File: src/rtl/hazard_ctrl_pkg.sv
// hazard_ctrl_pkg
// Shared types and constants for the pipeline hazard controller and its
// load-use compare.
//   state_t  : controller FSM encoding (RUN, MC_WAIT, FLUSH)
//   MEM_LOAD : EX memory-control code for a load
//   REG_ZERO : hard-wired zero register, never a hazard source
package hazard_ctrl_pkg;

  typedef enum logic [1:0] {
    RUN     = 2'd0,
    MC_WAIT = 2'd1,
    FLUSH   = 2'd2
  } state_t;

  localparam logic [1:0] MEM_LOAD = 2'b01;
  localparam logic [4:0] REG_ZERO = 5'd0;

endpackage

File: src/rtl/hazard_ctrl_cmp.sv
// hazard_cmp
// Combinational load-use compare: flags when the instruction in EX is a
// register-writing load whose destination is read by the instruction in ID.
// Ports:
//   id_rs, id_rt            in  ID source register fields
//   id_uses_rs, id_uses_rt  in  ID instruction reads that field
//   ex_Mem_Write_Read       in  EX memory control (MEM_LOAD = load)
//   ex_RegWrite             in  EX writes the register file
//   ex_dest                 in  EX destination register
//   hazard                  out load-use hazard present
module hazard_cmp
  import hazard_ctrl_pkg::*;
(
  input  logic [4:0] id_rs,
  input  logic [4:0] id_rt,
  input  logic       id_uses_rs,
  input  logic       id_uses_rt,
  input  logic [1:0] ex_Mem_Write_Read,
  input  logic       ex_RegWrite,
  input  logic [4:0] ex_dest,
  output logic       hazard
);

  logic ex_is_load;
  logic rs_match;
  logic rt_match;

  // Writes to the zero register are discarded, so they can never feed ID.
  assign ex_is_load = (ex_Mem_Write_Read == MEM_LOAD) && ex_RegWrite &&
                      (ex_dest != REG_ZERO);
  assign rs_match   = id_uses_rs && (id_rs == ex_dest);
  assign rt_match   = id_uses_rt && (id_rt == ex_dest);
  assign hazard     = ex_is_load && (rs_match || rt_match);

endmodule

File: src/rtl/hazard_ctrl.sv
// hazard_ctrl
// Pipeline hazard controller. Looks at the EX-stage controls of the ID/EX
// register and the ID source fields, and drives stall/flush/bubble controls
// into PC, IF/ID and ID/EX for load-use hazards, redirects (taken branch or
// jump) and multi-cycle EX operations.
//
//   state   | meaning
//   --------+-------------------------------------------------------------
//   RUN     | normal flow; resolve redirect > multi-cycle > load-use
//   MC_WAIT | multi-cycle op occupying EX; hold front end and ID/EX
//   FLUSH   | extra IF/ID flush cycle after a redirect
//
// Parameters:
//   MC_CYCLES   total EX occupancy of a multi-cycle op (2..16)
//   FLUSH_EXTRA extra IF/ID flush cycles after a redirect (0 or 1)
// Ports:
//   clk, rst                  pipeline clock, synchronous active-high reset
//   id_rs/id_rt, id_uses_*    ID source fields and their read enables
//   ex_Mem_Write_Read, ex_RegWrite, ex_dest   EX load detection
//   ex_branch_taken, ex_jump  EX redirect sources
//   ex_mc_start               EX holds a new multi-cycle op
//   pc_stall, ifid_stall, ifid_flush, idex_bubble, idex_hold  controls
//   busy                      FSM not in RUN
// Optional feature (macro HAZARD_PERF_CNT_EN): adds 32-bit stall_cnt and
// flush_cnt performance counters.
module hazard_ctrl
  import hazard_ctrl_pkg::*;
#(
  parameter int MC_CYCLES   = 4,
  parameter int FLUSH_EXTRA = 1
) (
  input  logic        clk,
  input  logic        rst,
  input  logic [4:0]  id_rs,
  input  logic [4:0]  id_rt,
  input  logic        id_uses_rs,
  input  logic        id_uses_rt,
  input  logic [1:0]  ex_Mem_Write_Read,
  input  logic        ex_RegWrite,
  input  logic [4:0]  ex_dest,
  input  logic        ex_branch_taken,
  input  logic [1:0]  ex_jump,
  input  logic        ex_mc_start,
  output logic        pc_stall,
  output logic        ifid_stall,
  output logic        ifid_flush,
  output logic        idex_bubble,
  output logic        idex_hold,
  output logic        busy
`ifdef HAZARD_PERF_CNT_EN
  ,
  output logic [31:0] stall_cnt,
  output logic [31:0] flush_cnt
`endif
);

  // The start cycle is spent in RUN, so MC_WAIT covers the remaining
  // MC_CYCLES-1 cycles: counter loaded with MC_CYCLES-2, exit at zero.
  localparam logic [3:0] MC_LOAD = 4'(MC_CYCLES - 2);

  state_t     state;
  state_t     state_nxt;
  logic [3:0] cnt;
  logic [3:0] cnt_nxt;
  logic       load_use;
  logic       redirect;

  hazard_cmp u_cmp (
    .id_rs             (id_rs),
    .id_rt             (id_rt),
    .id_uses_rs        (id_uses_rs),
    .id_uses_rt        (id_uses_rt),
    .ex_Mem_Write_Read (ex_Mem_Write_Read),
    .ex_RegWrite       (ex_RegWrite),
    .ex_dest           (ex_dest),
    .hazard            (load_use)
  );

  assign redirect = ex_branch_taken || (ex_jump != 2'b00);

  always_ff @(posedge clk) begin
    if (rst) begin
      state <= RUN;
      cnt   <= 4'd0;
    end else begin
      state <= state_nxt;
      cnt   <= cnt_nxt;
    end
  end

  always_comb begin
    state_nxt   = state;
    cnt_nxt     = cnt;
    pc_stall    = 1'b0;
    ifid_stall  = 1'b0;
    ifid_flush  = 1'b0;
    idex_bubble = 1'b0;
    idex_hold   = 1'b0;
    busy        = 1'b0;
    // Reset is synchronous but must silence the controls in its own cycle.
    if (!rst) begin
      busy = (state != RUN);
      case (state)
        RUN: begin
          // A redirect squashes the ID instruction, so any load-use stall
          // or multi-cycle start seen alongside it is moot.
          if (redirect) begin
            ifid_flush  = 1'b1;
            idex_bubble = 1'b1;
            state_nxt   = (FLUSH_EXTRA == 1) ? FLUSH : RUN;
          end else if (ex_mc_start) begin
            pc_stall   = 1'b1;
            ifid_stall = 1'b1;
            idex_hold  = 1'b1;
            cnt_nxt    = MC_LOAD;
            state_nxt  = MC_WAIT;
          end else if (load_use) begin
            pc_stall    = 1'b1;
            ifid_stall  = 1'b1;
            idex_bubble = 1'b1;
          end
        end
        MC_WAIT: begin
          pc_stall   = 1'b1;
          ifid_stall = 1'b1;
          idex_hold  = 1'b1;
          if (cnt == 4'd0) begin
            state_nxt = RUN;
          end else begin
            cnt_nxt = cnt - 4'd1;
          end
        end
        FLUSH: begin
          ifid_flush = 1'b1;
          state_nxt  = RUN;
        end
        default: begin
          state_nxt = RUN;
          cnt_nxt   = 4'd0;
        end
      endcase
    end
  end

`ifdef HAZARD_PERF_CNT_EN
  always_ff @(posedge clk) begin
    if (rst) begin
      stall_cnt <= 32'd0;
      flush_cnt <= 32'd0;
    end else begin
      if (pc_stall)   stall_cnt <= stall_cnt + 32'd1;
      if (ifid_flush) flush_cnt <= flush_cnt + 32'd1;
    end
  end
`endif

endmodule

File: config.mk
export PLATFORM = ihp-sg13g2
export DESIGN_NAME = hazard_ctrl
export DESIGN_NICKNAME = d
export VERILOG_FILES = /design/src/rtl/hazard_ctrl_pkg.sv /design/src/rtl/hazard_ctrl_cmp.sv /design/src/rtl/hazard_ctrl.sv
export SDC_FILE = /design/constraint.sdc
export NUM_CORES = 1
export LEC_CHECK = 0
export BUFFER_PORTS_ARGS = -buffer_cell sg13g2_buf_2
export CORE_AREA = 20 20 83 86
export DETAILED_ROUTE_END_ITERATION = 8
export DIE_AREA = 0 0 103 106
export SLEW_MARGIN = 20
export SYNTH_ARGS = -nofsm -noshare
export SYNTH_HDL_FRONTEND = slang
export SYNTH_HIERARCHICAL = 1
export SYNTH_SLANG_ARGS = --single-unit
File: constraint.sdc
create_clock -name clk -period 1.8 [get_ports clk]
set_input_delay 0.09 -clock clk [delete_from_list [all_inputs] [get_ports clk]]
set_output_delay 0.09 -clock clk [all_outputs]
set_load 0.02 [all_outputs]
File: ihp-sg13g2_excerpts/config.mk
# Some lines of ihp-sg13g2/config.mk
# The design's config.mk overrides what is set with ?=.
export DONT_USE_CELLS += \
sg13g2_lgcp_1 \
sg13g2_sighold \
sg13g2_slgcp_1 \
sg13g2_dfrbp_2
export IO_PLACER_V ?= Metal2
export IO_PLACER_H ?= Metal3
export MIN_ROUTING_LAYER    ?= Metal2
export MAX_ROUTING_LAYER    ?= Metal5
File: ihp-sg13g2_excerpts/tech.lef
# Some lines of ihp-sg13g2/lef/sg13g2_tech.lef
LAYER Metal2
  TYPE ROUTING ;
  DIRECTION VERTICAL ;
  PITCH 0.48 ;
  WIDTH 0.20 ;
END Metal2
LAYER Metal3
  TYPE ROUTING ;
  DIRECTION HORIZONTAL ;
  PITCH 0.42 ;
  WIDTH 0.20 ;
END Metal3
LAYER Metal4
  TYPE ROUTING ;
  DIRECTION VERTICAL ;
  PITCH 0.48 ;
  WIDTH 0.20 ;
END Metal4
LAYER Metal5
  TYPE ROUTING ;
  DIRECTION HORIZONTAL ;
  PITCH 0.42 ;
  WIDTH 0.20 ;
END Metal5
# Some lines of ihp-sg13g2/lef/sg13g2_stdcell.lef
SITE CoreSite
  CLASS CORE ;
  SIZE 0.48 BY 3.78 ;
END CoreSite
File: ihp-sg13g2_excerpts/setRC.tcl
# Some lines of ihp-sg13g2/setRC.tcl
# kohm/um and pF/um, for estimates until the routed wires are extracted.
set_layer_rc -layer Metal2 -resistance 2.53519E-03 -capacitance 1.69121E-04
set_layer_rc -layer Metal3 -resistance 1.54329E-03 -capacitance 1.82832E-04
set_layer_rc -layer Metal4 -resistance 6.31424E-04 -capacitance 1.66454E-04
set_layer_rc -layer Metal5 -resistance 6.84051E-04 -capacitance 8.57431E-05
set_wire_rc -signal -resistance 2.07259E-03 -capacitance 1.73072E-04
set_wire_rc -clock -resistance 2.48603E-03 -capacitance 1.44812E-04
File: ihp-sg13g2_excerpts/cells.lib
/* Excerpt of the cell library that the flow read, with its values unchanged. It holds, for a
   selection of cell families, the type with the most instances after synthesis of the first run. It
   also covers part of the worst setup path after synthesis of the first run. Some of that path's
   arcs have their delay table, with only the index points near the path's slews and loads. Where
   several tables fit an arc's edges, the slowest sets its delay; tables that set no delay on this
   path are left out. Everything else is left out. */
/* ihp-sg13g2/lib/sg13g2_stdcell_typ_1p20V_25C.lib */
library (sg13g2_stdcell_typ_1p20V_25C) {
  delay_model : table_lookup;
  capacitive_load_unit (1,pf);
  leakage_power_unit : "1pW";
  time_unit : "1ns";
  voltage_unit : "1V";
  input_threshold_pct_fall : 50;
  input_threshold_pct_rise : 50;
  nom_temperature : 25;
  nom_voltage : 1.2;
  output_threshold_pct_fall : 50;
  output_threshold_pct_rise : 50;
  slew_lower_threshold_pct_fall : 20;
  slew_lower_threshold_pct_rise : 20;
  slew_upper_threshold_pct_fall : 80;
  slew_upper_threshold_pct_rise : 80;
  operating_conditions (sg13g2_stdcell_typ_1p20V_25C) {
    process : 1;
    temperature : 25;
    voltage : 1.2;
  }
  lu_table_template (TIMING_DELAY_7x7ds1) {
    variable_1 : input_net_transition;
    variable_2 : total_output_net_capacitance;
  }
  cell (sg13g2_a21oi_1) {
    area : 9.072;
    cell_leakage_power : 114.477;
    pin (Y) {
      direction : "output";
      function : "!((A1*A2)+B1)";
      max_capacitance : 0.3;
    }
    pin (A1) {
      direction : "input";
      capacitance : 0.00301392;
    }
    pin (A2) {
      direction : "input";
      capacitance : 0.00304949;
    }
    pin (B1) {
      direction : "input";
      capacitance : 0.00287829;
    }
  }
  cell (sg13g2_a221oi_1) {
    area : 14.5152;
    pin (Y) {
      direction : "output";
      function : "!((A1*A2)+(B1*B2)+C1)";
      max_capacitance : 0.3;
      timing () {
        related_pin : "A2";
        timing_sense : negative_unate;
        timing_type : combinational;
        when : "(A1 * B1 * !B2 * !C1)";
        cell_rise (TIMING_DELAY_7x7ds1) {
          index_1 ("0.0186, 0.0966, 0.174");
          index_2 ("0.001, 0.0234");
          values ( \
            "0.118621, 0.318279", \
            "0.148888, 0.349803", \
            "0.16945, 0.373222" \
          );
        }
      }
    }
    pin (A1) {
      direction : "input";
      capacitance : 0.00296655;
    }
    pin (A2) {
      direction : "input";
      capacitance : 0.00300247;
    }
    pin (B1) {
      direction : "input";
      capacitance : 0.00292453;
    }
    pin (B2) {
      direction : "input";
      capacitance : 0.00302059;
    }
    pin (C1) {
      direction : "input";
      capacitance : 0.0028559;
    }
  }
  cell (sg13g2_buf_1) {
    area : 7.2576;
    pin (X) {
      direction : "output";
      function : "A";
      max_capacitance : 0.3;
      timing () {
        related_pin : "A";
        timing_sense : positive_unate;
        timing_type : combinational;
        cell_rise (TIMING_DELAY_7x7ds1) {
          index_1 ("0.174, 0.3294");
          index_2 ("0.001, 0.0234, 0.039");
          values ( \
            "0.103788, 0.170779, 0.214343", \
            "0.132908, 0.202704, 0.246186" \
          );
        }
      }
    }
    pin (A) {
      direction : "input";
      capacitance : 0.00226339;
    }
  }
  cell (sg13g2_dfrbpq_1) {
    area : 48.9888;
    cell_leakage_power : 510.516;
    pin (Q) {
      direction : "output";
      function : "IQ";
      max_capacitance : 0.3;
    }
    pin (CLK) {
      direction : "input";
      capacitance : 0.00276968;
    }
    pin (D) {
      direction : "input";
      capacitance : 0.00141962;
    }
    pin (RESET_B) {
      direction : "input";
      capacitance : 0.00508666;
    }
    ff (IQ,IQN) {
      clear : "RESET_B'";
      clocked_on : "CLK";
      next_state : "D";
    }
  }
  cell (sg13g2_nand3_1) {
    area : 9.072;
    cell_leakage_power : 87.1848;
    pin (Y) {
      direction : "output";
      function : "!(A*B*C)";
      max_capacitance : 0.3;
      timing () {
        related_pin : "B";
        timing_sense : negative_unate;
        timing_type : combinational;
        cell_fall (TIMING_DELAY_7x7ds1) {
          index_1 ("0.0966, 0.174, 0.3294");
          index_2 ("0.001, 0.0234");
          values ( \
            "0.0793009, 0.223065", \
            "0.0964369, 0.254611", \
            "0.119542, 0.308527" \
          );
        }
      }
    }
    pin (A) {
      direction : "input";
      capacitance : 0.00287977;
    }
    pin (B) {
      direction : "input";
      capacitance : 0.00300949;
    }
    pin (C) {
      direction : "input";
      capacitance : 0.00297917;
    }
  }
  cell (sg13g2_nor4_1) {
    area : 10.8864;
    pin (Y) {
      direction : "output";
      function : "!(A+B+C+D)";
      max_capacitance : 0.3;
      timing () {
        related_pin : "A";
        timing_sense : negative_unate;
        timing_type : combinational;
        cell_rise (TIMING_DELAY_7x7ds1) {
          index_1 ("0.0186, 0.0966");
          index_2 ("0.001, 0.0234");
          values ( \
            "0.11587, 0.382602", \
            "0.141161, 0.408673" \
          );
        }
      }
    }
    pin (A) {
      direction : "input";
      capacitance : 0.00298675;
    }
    pin (B) {
      direction : "input";
      capacitance : 0.003003;
    }
    pin (C) {
      direction : "input";
      capacitance : 0.00297233;
    }
    pin (D) {
      direction : "input";
      capacitance : 0.00283259;
    }
  }
  cell (sg13g2_o21ai_1) {
    area : 9.072;
    pin (Y) {
      direction : "output";
      function : "!((A1+A2)*B1)";
      max_capacitance : 0.3;
      timing () {
        related_pin : "A2";
        timing_sense : negative_unate;
        timing_type : combinational;
        cell_fall (TIMING_DELAY_7x7ds1) {
          index_1 ("0.0966, 0.174");
          index_2 ("0.001, 0.0234, 0.039");
          values ( \
            "0.0625656, 0.168741, 0.233757", \
            "0.0752713, 0.197652, 0.26575" \
          );
        }
      }
    }
    pin (A1) {
      direction : "input";
      capacitance : 0.00337155;
    }
    pin (A2) {
      direction : "input";
      capacitance : 0.0033406;
    }
    pin (B1) {
      direction : "input";
      capacitance : 0.00320963;
    }
  }
  cell (sg13g2_xor2_1) {
    area : 14.5152;
    cell_leakage_power : 184.817;
    pin (X) {
      direction : "output";
      function : "(A^B)";
      max_capacitance : 0.3;
      timing () {
        related_pin : "A";
        timing_sense : positive_unate;
        timing_type : combinational;
        when : "!B";
        cell_fall (TIMING_DELAY_7x7ds1) {
          index_1 ("0.0186, 0.0966");
          index_2 ("0.001, 0.0234");
          values ( \
            "0.0876569, 0.14919", \
            "0.116582, 0.179129" \
          );
        }
      }
    }
    pin (A) {
      direction : "input";
      capacitance : 0.00574527;
    }
    pin (B) {
      direction : "input";
      capacitance : 0.00513561;
    }
  }
}
; ---- Word-level counts from Yosys, hierarchy flattened
; Index checks and enable logic that the tools add are counted.
[totals]
regBits = 6
out_inout_bits = 6
word_cells = 53
[classes]
add_sub_neg = 1
eq_ne = 10
n_mux = 25
bitwise_logic = 1
n_reduce_logical = 14
[op_table]
columns = cell, n
row1 = $mux W1, 14
row2 = $mux W4, 3
row3 = $pmux W4 S3, 1
row4 = $eq A5 B5 Y1, 2
row5 = $ne A2 B2 Y1 const B, 4
row6 = $mux W2, 3
row7 = $pmux W1 S2, 3
row8 = $logic_and A1 B1 Y1, 5
row9 = $reduce_bool A5 Y1, 1
row10 = $eq A2 B1 Y1 const B, 2
row11 = $logic_not A4 Y1, 1
row12 = $pmux W2 S2, 1
row13 = $reduce_and A4 Y1, 1
row14 = $reduce_bool A2 Y1, 2
row15 = $sub A4 B1 Y4 const B, 1
row16 = $ne A3 B3 Y1 const B, 1
row17 = $eq A2 B2 Y1 const B, 1
row18 = $logic_not A2 Y1, 1
row19 = $logic_or A1 B1 Y1, 2
row20 = $reduce_and A2 Y1, 1
row21 = $not A1 Y1, 1

; ---- Longest topological paths before layout
; Gate-level depths: netlist of the first run.
[logic_depth]
depth_word = 9
depth_mapped = 7

; ---- By module
; The synthesis of the first run kept the hierarchy.
[by_module_without_submodules]
columns = module, instances, cells_per_inst, area_per_inst_um2, seq_area_each_um2
row1 = hazard_ctrl, 1, 47, 674.9, 293.9
row2 = hazard_cmp, 1, 18, 228.6, 0.0

; ---- Least setup slack after synthesis of the first run
; No wires, ideal clock.
[synth_path]
path_type = in2out
start = in ex_dest[2]
end = out pc_stall
arrival_ps = 1051
required_ps = 1710
slack_ps = 659
stages = 7
path_cell_list = xor2_1 > nor4_1 > nand3_1 > a221oi_1 > o21ai_1 > a21oi_1 > buf_1
[synth_via]
elab_chain_cells = 9
elab_cells_between_ends = 13
cone_classes = eq/ne (2) / mux (5) / reduce/logical (6)
[synth_lines]
columns = item, line_no
row1 = "start, declared", hazard_ctrl.sv:40  ; input logic [4:0] ex_dest,
row2 = $eq A5 B5 Y1 (on tied branches), "hazard_ctrl_cmp.sv:31, hazard_ctrl_cmp.sv:32"
row3 = $logic_and A1 B1 Y1 (on tied branches), "hazard_ctrl_cmp.sv:31, hazard_ctrl_cmp.sv:32"
row4 = $logic_or A1 B1 Y1, hazard_ctrl_cmp.sv:33  ; assign hazard = ex_is_load && (rs_match || rt_match);
row5 = $logic_and A1 B1 Y1 (*), hazard_ctrl_cmp.sv:33
row6 = via load_use, hazard_ctrl.sv:65  ; logic load_use;
row7 = $mux W1 (*) (3 in series), -
row8 = $pmux W1 S2 (*), -
row9 = $mux W1 (*), -
row10 = "end, declared", hazard_ctrl.sv:44  ; output logic pc_stall,
; Mark *: on every way through the listed nets, which the timed path passes. The rest lies on a longest branch.

; ---- Worst setup path after layout of the first run
[layout_path]
start = in ex_dest[2]
end = out pc_stall
[layout_via]
elab_chain_cells = 9
elab_cells_between_ends = 13
cone_classes = eq/ne (2) / mux (5) / reduce/logical (6)
[layout_lines]
columns = item, line_no
row1 = $eq A5 B5 Y1 (on tied branches), "hazard_ctrl_cmp.sv:31, hazard_ctrl_cmp.sv:32"
row2 = $logic_and A1 B1 Y1 (on tied branches), "hazard_ctrl_cmp.sv:31, hazard_ctrl_cmp.sv:32"
row3 = $logic_or A1 B1 Y1, hazard_ctrl_cmp.sv:33
row4 = $logic_and A1 B1 Y1 (*), hazard_ctrl_cmp.sv:33
row5 = via load_use, hazard_ctrl.sv:65
row6 = $mux W1 (*), hazard_ctrl.sv:117  ; end else if (load_use) begin
row7 = $mux W1 (*), hazard_ctrl.sv:111  ; end else if (ex_mc_start) begin
row8 = $mux W1 (*), hazard_ctrl.sv:107  ; if (redirect) begin
row9 = $pmux W1 S2 (*), hazard_ctrl.sv:103  ; case (state)
row10 = $mux W1 (*), hazard_ctrl.sv:101  ; if (!rst) begin
; Marked as above.

; ---- Use of the excerpt's cells after synthesis of the first run
[synth_cells_by_type]
columns = cell_type, n, area_um2
row1 = xor2_1, 8, 116.1
row2 = dfrbpq_1, 6, 293.9
row3 = a21oi_1, 6, 54.4
row4 = nand3_1, 5, 45.4
row5 = o21ai_1, 5, 45.4
row6 = nor4_1, 4, 43.5
row7 = a221oi_1, 1, 14.5
row8 = buf_1, 1, 7.3
row9 = other types (17), 29, 283.0
row10 = all cells, 65, 903.5

; ---- Slew, load and delay along the worst setup path after synthesis of the first run
; No wires, ideal clock.
[synth_launch]
path_type = in2out
input_arrival_ns = 0.0900
[synth_path_arcs]
columns = cell_type, pins, edges, in_slew_ns, load_pF, arc_delay_ns, out_arrival_ns
row1 = xor2_1, A -> X, fall -> fall, 0.0000, 0.0030, 0.0863, 0.1763
row2 = nor4_1, A -> Y, fall -> rise, 0.0369, 0.0031, 0.1470, 0.3233
row3 = nand3_1, B -> Y, rise -> fall, 0.1164, 0.0030, 0.0966, 0.4198
row4 = a221oi_1, A2 -> Y, fall -> rise, 0.0606, 0.0067, 0.1856, 0.6055
row5 = o21ai_1, A2 -> Y, rise -> fall, 0.1524, 0.0030, 0.0823, 0.6878
row6 = a21oi_1, A2 -> Y, fall -> rise, 0.0553, 0.0223, 0.1954, 0.8832
row7 = buf_1, A -> X, rise -> rise, 0.2094, 0.0200, 0.1678, 1.0510
[synth_path_end]
arrival_ns = 1.0510
required_ns = 1.7100
slack_ns = 0.6590

==> impl_metrics.ini, run 1 <==
[layout]
final_common_cell = buf_2
antenna_cells = 0
multi_input_area_um2 = 573
drive_gt1_frac = 0.340
fill_cells = 258
final_cell_mix = buf_2 (34), xor2_1 (8), a21oi_1 (6), dfrbpq_1 (6), tiehi (6)
area_growth_syn_to_layout_pct = 37.3
final_nets = 131
finalCoreUtilization = 0.329
register_area_um2 = 294

[sta]
fin_crit_ps = 1180
slew_violations = 0
setup_viol = 0
hold_viol = 0
setup_tns_ps = 0
fin_ws_ps = 618
finClkSkew_ps = 4.48
rsz0062_at_grt = no
fin_hold_ws_ps = 122
fin_crit_sh = 0.657
drv_fanout = 0
achievable-frequency_mhz = 846
worst_pin_slew_ps = 215
relSlewSlack = 0.914

[floorplanning]
chipWidth_um = 103
tap-cell-count = 0
core_area_um2 = 3770
core.rowCount = 16
dieHeight_um = 106
initial_core_util = 0.239
ios = 32
die_area_um2 = 10900

[place]
globalplace.congestion = 0.483
dp_worst_setup_slack_ps = 622
hpwl_mm = 2.08
io_buffers = 31

[synthesis]
synth-xor-area-share = 0.161
netlist_area_um2 = 904
synth_comb_area_leader = simple AND/OR/NAND/NOR gates
synth.largest_area_cell = dfrbpq_1
synth_top_area_frac = 0.325
ys_ff_latch = 6
seq_area_frac_synth = 0.325
yosys.area_share.simple = 0.321
synthCells = 65
synth_mux_area_frac = 0
synth-compound-area-share = 0.153
synth.distinct_cells = 25
ys_top_cells_by_area = dfrbpq_1 (33%), xor2_1 (13%), a21oi_1 (6.0%), nand3_1 (5.0%), o21ai_1 (5.0%)
synth-warning-count = 4
synth_area_per_cell_um2 = 13.9

[detailed_routing]
route.detailed.drc = 0
maxUsedRoutingLayer = Metal4
wl_metal4_um = 12
wl_metal3_um = 847
vias_per_cell = 5.35
drt-metal2-wl_mm = 1.48
drtPass1Iterations = 4
drtAntennaViolNets = 0
finalWirelength_mm = 2.34
drt_first_iter_violations = 26
wl_per_cell_um = 22.7
vias = 551

[cts]
cts-htree-levels = 1
root_buffer = buf_2
numCtsBuffers = 3
ctsHoldBuffers = 0
insertion_delay_ps = 140
cts_setup_buffers = 0
cts_tree = built
cts_buffer_depth = 2
clkTransAtPathRegs_ps = 40
clock-sinks = 6
ctsResizeCount = 0

[power_and_ir_drop]
ir_drop_v = 0.00184
finalPower_uw = 310
leakage_uw = 0.163
seq_power_share = 0.606
pwr-share-clk = 0.196
p_sw_frac = 0.196
power_frac_comb = 0.198
pwr_density_cell_nw_per_um2 = 250
p_sw_uw = 60.7
p_int_uw = 249

[setup_path]
criticalPathCategory = input port to primary output
critPathRequiredTime_ps = 1710
cp-end-kind = primary output
worstPathArrival_ps = 1090
crit_path_start_kind = input port
crit_fanout = 3

[hold_path]
hp-class = input port to flip-flop

[grt]
grtUsageTotal = 0.0317
grt_pass1_vias = 563
grt_start_max_net_pins = 9
gr-total-overflow = 0
grt_antenna_before_repair = 0
grt_pass1_wl_mm = 3.58

[run]
max_cap_violations = 0

[status]
status = completed
-- per-layer routing --
metal / track usage / vias to the layer above
Metal3: 0.0454 / 4
Metal2: 0.0878 / 240
Metal5: 0 / -
Metal4: 0 / 0
Metal1: - / 307
-- cell families (layout without fill, tap and decap cells) --
group | Yosys count | after routing
other | 1 | 6
AND/OR/NAND/NOR | 29 | 29
flip-flops | 6 | 6
AO/OA/AOI/OAI | 14 | 14
buffers and inverters | 5 | 38
XOR/XNOR | 10 | 10
-- per-stage QoR --
| step | std cells | cell area (um2) |
|---|---|---|
| 4_1_cts | 103 | 1240 |
| 5_1_grt | 103 | 1240 |
| 2_1_floorplan | 70 | 940 |
| 3_3_place_gp | 100 | 1210 |
| 3_5_place_dp | 100 | 1210 |
| 6_report | 103 | 1240 |
-- power groups by stage --
stage,Combinational [uW],Sequential [uW],Clock [uW]
final,61.5,188,60.6
after floorplan,29.3,189,0
after CTS,61.3,188,62.9
after detailed placement,61.2,190,0
after global placement,59.9,190,0
after global routing,67.5,188,67.4
-- path summary, 6_finish.rpt --
kind	from	endpoint	slack (ps)	cells after the start
min reg2reg	cnt[2]	cnt[2]	320	2
max	ex_dest[2]	pc_stall	620	8
min	rst	cnt[0]	120	2
max reg2reg	state[0]	cnt[2]	980	3
-- cells in the mapped netlist (all sizes together) --
master,n
tiehi,1
xor2,8
nor2b,2
or3,2
a22oi,1
or4,1
nand3,5
nor3,3
nand2b,1
inv,4
a221oi,1
nand3b,2
buf,1
a21oi,6
a21o,1
dfrbpq,6
nor4,4
nand4,1
xnor2,2
nor2,4
nand2,1
or2,2
o21ai,5
and2,1
-- sequential cells by signal, indices dropped and copies added (netlist names) --
register	cells
state	2
cnt	4
-- worst max-delay path, stage by stage --
cell and delay (ps):
buf_2 80, xor2_1 110, nor4_1 170, nand3_1 110, a221oi_1 210, o21ai_1 90
a21oi_1 110, buf_2 130
-- final cells by class --
cell class                      instances  area share
Timing Repair Buffer                   31       0.227
Inverter                                4      0.0175
Clock buffer                            3      0.0219
Multi-Input combinational cell         53       0.462
Sequential cell                         6       0.237
Tie cell                                6      0.0351
Power figures use the tool's default switching activity.
==> run 2: changes to the inputs <==
clock period = 0.99 ns   (was 1.8 ns; I/O delays follow)
==> run 2 against run 1 <==
The run now ends with negative setup slack unresolved. Critical path depth is the same. Flip-flop and latch count is the same. Sequential share of layout area shrank 2.5 points. Clock-buffer cell count is the same. Sequential power grew 82%. Wire length grew 11%. Via count grew 4.2%.
==> impl_metrics.ini, run 2 (synthesis gave the netlist of run 1 again) <==
[status]
status = complete, but fails checks
violations = negative setup slack

[hold_path]
hp-class = input port to flip-flop
hold_path_depth = 2
hold_end = cnt[0]
min_from = rst

[layout]
reg_top3 = cnt: 4 flops, state: 2 flops
final_cell_mix = buf_2 (31), xor2_1 (8), dfrbpq_1 (6), tiehi (6), buf_1 (6)
antenna_cells = 0
fill_cells = 250
largest_reg_flops = 4
finalCoreUtilization = 0.368
final_common_cell = buf_2
drive_gt1_frac = 0.339
regMostFlops = cnt
final_nets = 137
area_growth_syn_to_layout_pct = 53.6

[detailed_routing]
vias_per_cell = 5.27
drtAntennaViolNets = 0
wl_metal3_um = 910
finalWirelength_mm = 2.61
maxUsedRoutingLayer = Metal4
vias = 574
drtPass1Iterations = 3
route.detailed.drc = 0
wl_per_cell_um = 23.9
drt_first_iter_violations = 39
wl_metal4_um = 1
drt-metal2-wl_mm = 1.69

[sta]
setup_viol = 3
fin_ws_ps = -73.3
worst_pin_slew_ps = 177
finClkSkew_ps = 2.03
relSlewSlack = 0.929
achievable-frequency_mhz = 940
fin_hold_ws_ps = 88.8
fin_crit_ps = 1060
slew_violations = 0
drv_fanout = 0
rsz0062_at_grt = yes
hold_viol = 0
fin_crit_sh = 1.07

[floorplanning]
initial_core_util = 0.239
chipWidth_um = 103
dieHeight_um = 106
core.rowCount = 16
core_area_um2 = 3770
die_area_um2 = 10900
ios = 32
tap-cell-count = 0

[setup_path]
reg2reg_slack_ps = 130
critPathMaxStageDelay_ps = 220
criticalPathCategory = input port to primary output
crit_path_cell_trace = buf_2 -> xor2_1 -> nor4_2 -> nand3_1 -> a221oi_1 -> o21ai_1 -> a21oi_2 -> buf_2
worstPathArrival_ps = 1010
crit_fanout = 2
cp-end-kind = primary output
critPathRequiredTime_ps = 940
reg2reg_depth = 3
cpMostUsedCell = buf_2
rr_endpoint = cnt[2]
crit_path_start_kind = input port
r2r_start = state[0]
slowest_stage = a221oi_1

[power_and_ir_drop]
finalPower_uw = 585
pwr_density_cell_nw_per_um2 = 422
ir_drop_v = 0.00151
leakage_uw = 0.157

[grt]
grt_pass1_wl_mm = 4.31
grt_antenna_before_repair = 0
grt_pass1_vias = 627
grt_start_max_net_pins = 9
grtUsageTotal = 0.0376
gr-total-overflow = 0

[cts]
clkTransAtPathRegs_ps = 30
clock-sinks = 6
cts_setup_buffers = 0
ctsHoldBuffers = 0
insertion_delay_ps = 140
root_buffer = buf_2
numCtsBuffers = 3
cts_buffer_depth = 2
cts_tree = built
cts-htree-levels = 1

[place]
hpwl_mm = 2.23
globalplace.congestion = 0.513
io_buffers = 31

[run]
max_cap_violations = 0
[run 2: changes by cell type in the layout (fill, tap and decap cells not counted), sizes merged]
cell	before	now
buf	34	40
[run 2: repair_timing]
item	4_1_cts	5_1_grt
pin swaps	3	2
endpoints found under the setup margin	3	3
resized for setup	6	0
gates cloned	0	0
[run 2: worst max path at each step]
stage	startpoint	to	slack (ps)	cells past startpoint
after floorplan	ex_dest[2]	pc_stall	10	7
after global placement	ex_dest[2]	pc_stall	-80	8
after detailed placement	ex_dest[2]	ifid_stall	-140	8
after CTS	ex_dest[1]	ifid_stall	-80	8
after global routing	ex_dest[1]	ifid_stall	-200	8
final	id_rt[2]	ifid_stall	-70	8
[run 2: through the flow]
stage / worst slack, ps / TNS, ps / cell area, um2 / cells
after global placement: -82.1 / -223 / 1260 / 106
after detailed placement: -144 / -395 / 1260 / 106
after CTS: -76.2 / -184 / 1390 / 109
final: -73.3 / -189 / 1390 / 109
after floorplan: 11.3 / 0 / 947 / 70
after global routing: -197 / -543 / 1390 / 109
[run 2: worst max-delay path, delay by kind of cell]
kind | cells | cell delay (ps)
AOI/OAI and AO/OA | 3 | 420
and+or+nand+nor | 2 | 260
buffers and inverters | 2 | 180
xor gates and xnor gates | 1 | 100
[run 2: layer usage]
| metal | GRT usage | up-vias |
|---|---|---|
| Metal4 | 0 | 0 |
| Metal3 | 0.0500 | 2 |
| Metal1 | - | 319 |
| Metal5 | 0 | - |
| Metal2 | 0.109 | 253 |
[run 2: layout make-up]
class	instances	area (um2)	area share
clock buffers	3	27.2	0.0196
inverters	4	21.8	0.0157
multi-input cells	53	590	0.425
flip-flops and latches	6	294	0.212
tie cells	6	43.5	0.0314
repair buffers	37	412	0.297
[run 2: where the power goes]
part           switching [uW]  total [uW]  internal (uW)
Clock                    48.5         108           59.3
Sequential               6.20         342            335
Combinational            58.3         136           77.3
==> run 3: changes to the inputs <==
CORE_AREA = default   (was 20 20 83 86)
CORE_MARGIN = 20   (was default)
CORE_UTILIZATION = 24   (was default)
DIE_AREA = default   (was 0 0 103 106)
SYNTH_HIERARCHICAL = default   (was 1)
==> run 3 against run 2 <==
The run now ends clean. Die area down 3.4%. Sequential share of layout area rose by 1.3 points. Via count down 5.2%. First-iteration DRC count down 5.1%. Worst hold slack improved by 44 ps. Register-to-register slack improved by 40 ps. Largest cell class unchanged. Synthesized area grew 4.4%. Cell count rose by 0.92%.
==> impl_metrics.ini, run 3 <==
[cts]
cts_buffer_depth = 2
numCtsBuffers = 3
ctsHoldBuffers = 0
cts_tree = built
cts-htree-levels = 1
cts_setup_buffers = 0
insertion_delay_ps = 140
clkTransAtPathRegs_ps = 40
root_buffer = buf_2
ctsResizeCount = 0
clock-sinks = 6

[setup_path]
critPathMaxStageDelay_ps = 230
criticalPathCategory = flip-flop to primary output
critical-path-top-delay-family = flip-flops
crit_buf_inv = 1
slowest_stage = dfrbpq_1
crit_path_cell_trace = nand2b_2 -> a21o_1 -> o21ai_1 -> buf_2
rr_endpoint = cnt[1]
worstPathArrival_ps = 870
crit_fanout = 6
reg2reg_depth = 4
reg2reg_slack_ps = 170
r2r_start = cnt[0]
critPathRequiredTime_ps = 940
cp-end-kind = primary output
crit_path_start_kind = flip-flop

[floorplanning]
chipWidth_um = 103
tap-cell-count = 0
core_area_um2 = 3540
die_area_um2 = 10500
core.rowCount = 15
initial_core_util = 0.267
dieHeight_um = 103
ios = 32

[sta]
finClkSkew_ps = 2.96
achievable-frequency_mhz = 1090
hold_viol = 0
fin_hold_ws_ps = 132
relSlewSlack = 0.912
setup_tns_ps = 0
fin_crit_sh = 0.926
fin_crit_ps = 917
fin_ws_ps = 73.4
setup_viol = 0
slew_violations = 0
worst_pin_slew_ps = 220
rsz0062_at_grt = no
drv_fanout = 0

[grt]
grt_pass1_wl_mm = 3.60
grt_antenna_before_repair = 0
grt_start_max_net_pins = 8
grt_pass1_vias = 601
grtUsageTotal = 0.0316
gr-total-overflow = 0

[power_and_ir_drop]
seq_power_share = 0.595
pwr-share-clk = 0.196
p_int_uw = 457
leakage_uw = 0.144
p_sw_frac = 0.197
p_sw_uw = 112
power_frac_comb = 0.209
ir_drop_v = 0.00111
pwr_density_cell_nw_per_um2 = 435

[layout]
largest_reg_flops = 4
final_nets = 138
finalCoreUtilization = 0.370
drive_gt1_frac = 0.382
antenna_cells = 0
design_area_um2 = 1310
regMostFlops = cnt
final_cell_mix = buf_2 (34), inv_1 (8), xor2_1 (8)
final_common_cell = buf_2
reg_top3 = cnt: 4 flops, state: 2 flops
area_growth_syn_to_layout_pct = 38.7

[hold_path]
hold_path_depth = 3
hp-class = input port to flip-flop
hold_end = state[0]
min_from = rst

[synthesis]
ys_top_cells_by_area = dfrbpq_1 (31%), xor2_1 (12%), a21oi_1 (5.8%), nor2_1 (5.4%), inv_1 (4.6%)
synth-warning-count = 1
ys_ff_latch = 6
synth.largest_area_cell = dfrbpq_1
synth_top_area_frac = 0.312
synthCells = 70
synthTopCellsByCount = inv_1 (8), xor2_1 (8), nor2_1 (7), a21oi_1 (6), dfrbpq_1 (6)
netlist_area_um2 = 943
seq_area_frac_synth = 0.312
synth_area_per_cell_um2 = 13.5
synth_ff_type = dfrbpq_1
synth.distinct_cells = 27

[place]
hpwl_mm = 2.07
placed_area_um2 = 1270
io_buffers = 31
dp_worst_setup_slack_ps = 152
globalplace.congestion = 0.589

[detailed_routing]
finalWirelength_mm = 2.35
wl_per_cell_um = 21.3
route.detailed.drc = 0
drt_first_iter_violations = 37
vias_per_cell = 4.95
drtPass1Iterations = 2
drtAntennaViolNets = 0
vias = 544

[run]
max_cap_violations = 0

[status]
status = completed
==> run 3: per-stage QoR <==
step | power [uW] | instances
floorplan | 400 | 75
global placement | 457 | 107
detailed placement | 459 | 107
CTS | 574 | 110
global route | 600 | 110
finish | 569 | 110
==> run 3: worst max-delay path by stage <==
stage	startpoint	to	slack, ps	depth (start not counted)
global placement	ex_dest[4]	pc_stall	150	6
finish	state[1]	pc_stall	70	4
global route	state[1]	pc_stall	1	4
detailed placement	ex_dest[2]	ifid_stall	150	6
CTS	state[1]	ifid_stall	20	5
floorplan	id_rt[4]	pc_stall	150	5
==> run 3: cells by family (layout without fill, tap and decap cells) <==
logic type | after synthesis | in the layout | synth area share
buffers and inverters | 9 | 44 | 0.0539
XOR/XNOR | 10 | 10 | 0.154
flip-flops | 6 | 6 | 0.312
AND/OR/NAND/NOR | 29 | 29 | 0.310
AO/OA/AOI/OAI | 15 | 15 | 0.163
other | 1 | 6 | 0.00769
==> run 3: power by group through the flow <==
stage / clock network, uW / logic, uW / registers, uW
after CTS: 119 / 117 / 337
after global routing: 132 / 130 / 338
after floorplan: 0 / 59.4 / 341
final: 112 / 119 / 338
after detailed placement: 0 / 117 / 342
after global placement: 0 / 116 / 341
==> run 3: worst register-to-register path: stages (launching register included) <==
cell and delay [ps]:
dfrbpq_1 210, nor3_2 150, a21oi_1 120, a221oi_1 170
nor2_1 50
==> run 3: final cells by class <==
cell class / instances / area [um2]
fillers: 242 / 2230
tie cells: 6 / 43.5
repair buffers: 33 / 296
multi-input cells: 54 / 604
flip-flops and latches: 6 / 294
clock buffers: 3 / 27.2
inverters: 8 / 43.5
==> run 3: layer usage <==
layer | wire length (um) | GRT usage
Metal2 | 1090 | 0.0677
Metal3 | 1240 | 0.0596
Metal4 | 15 | 0
Metal5 | 0 | 0
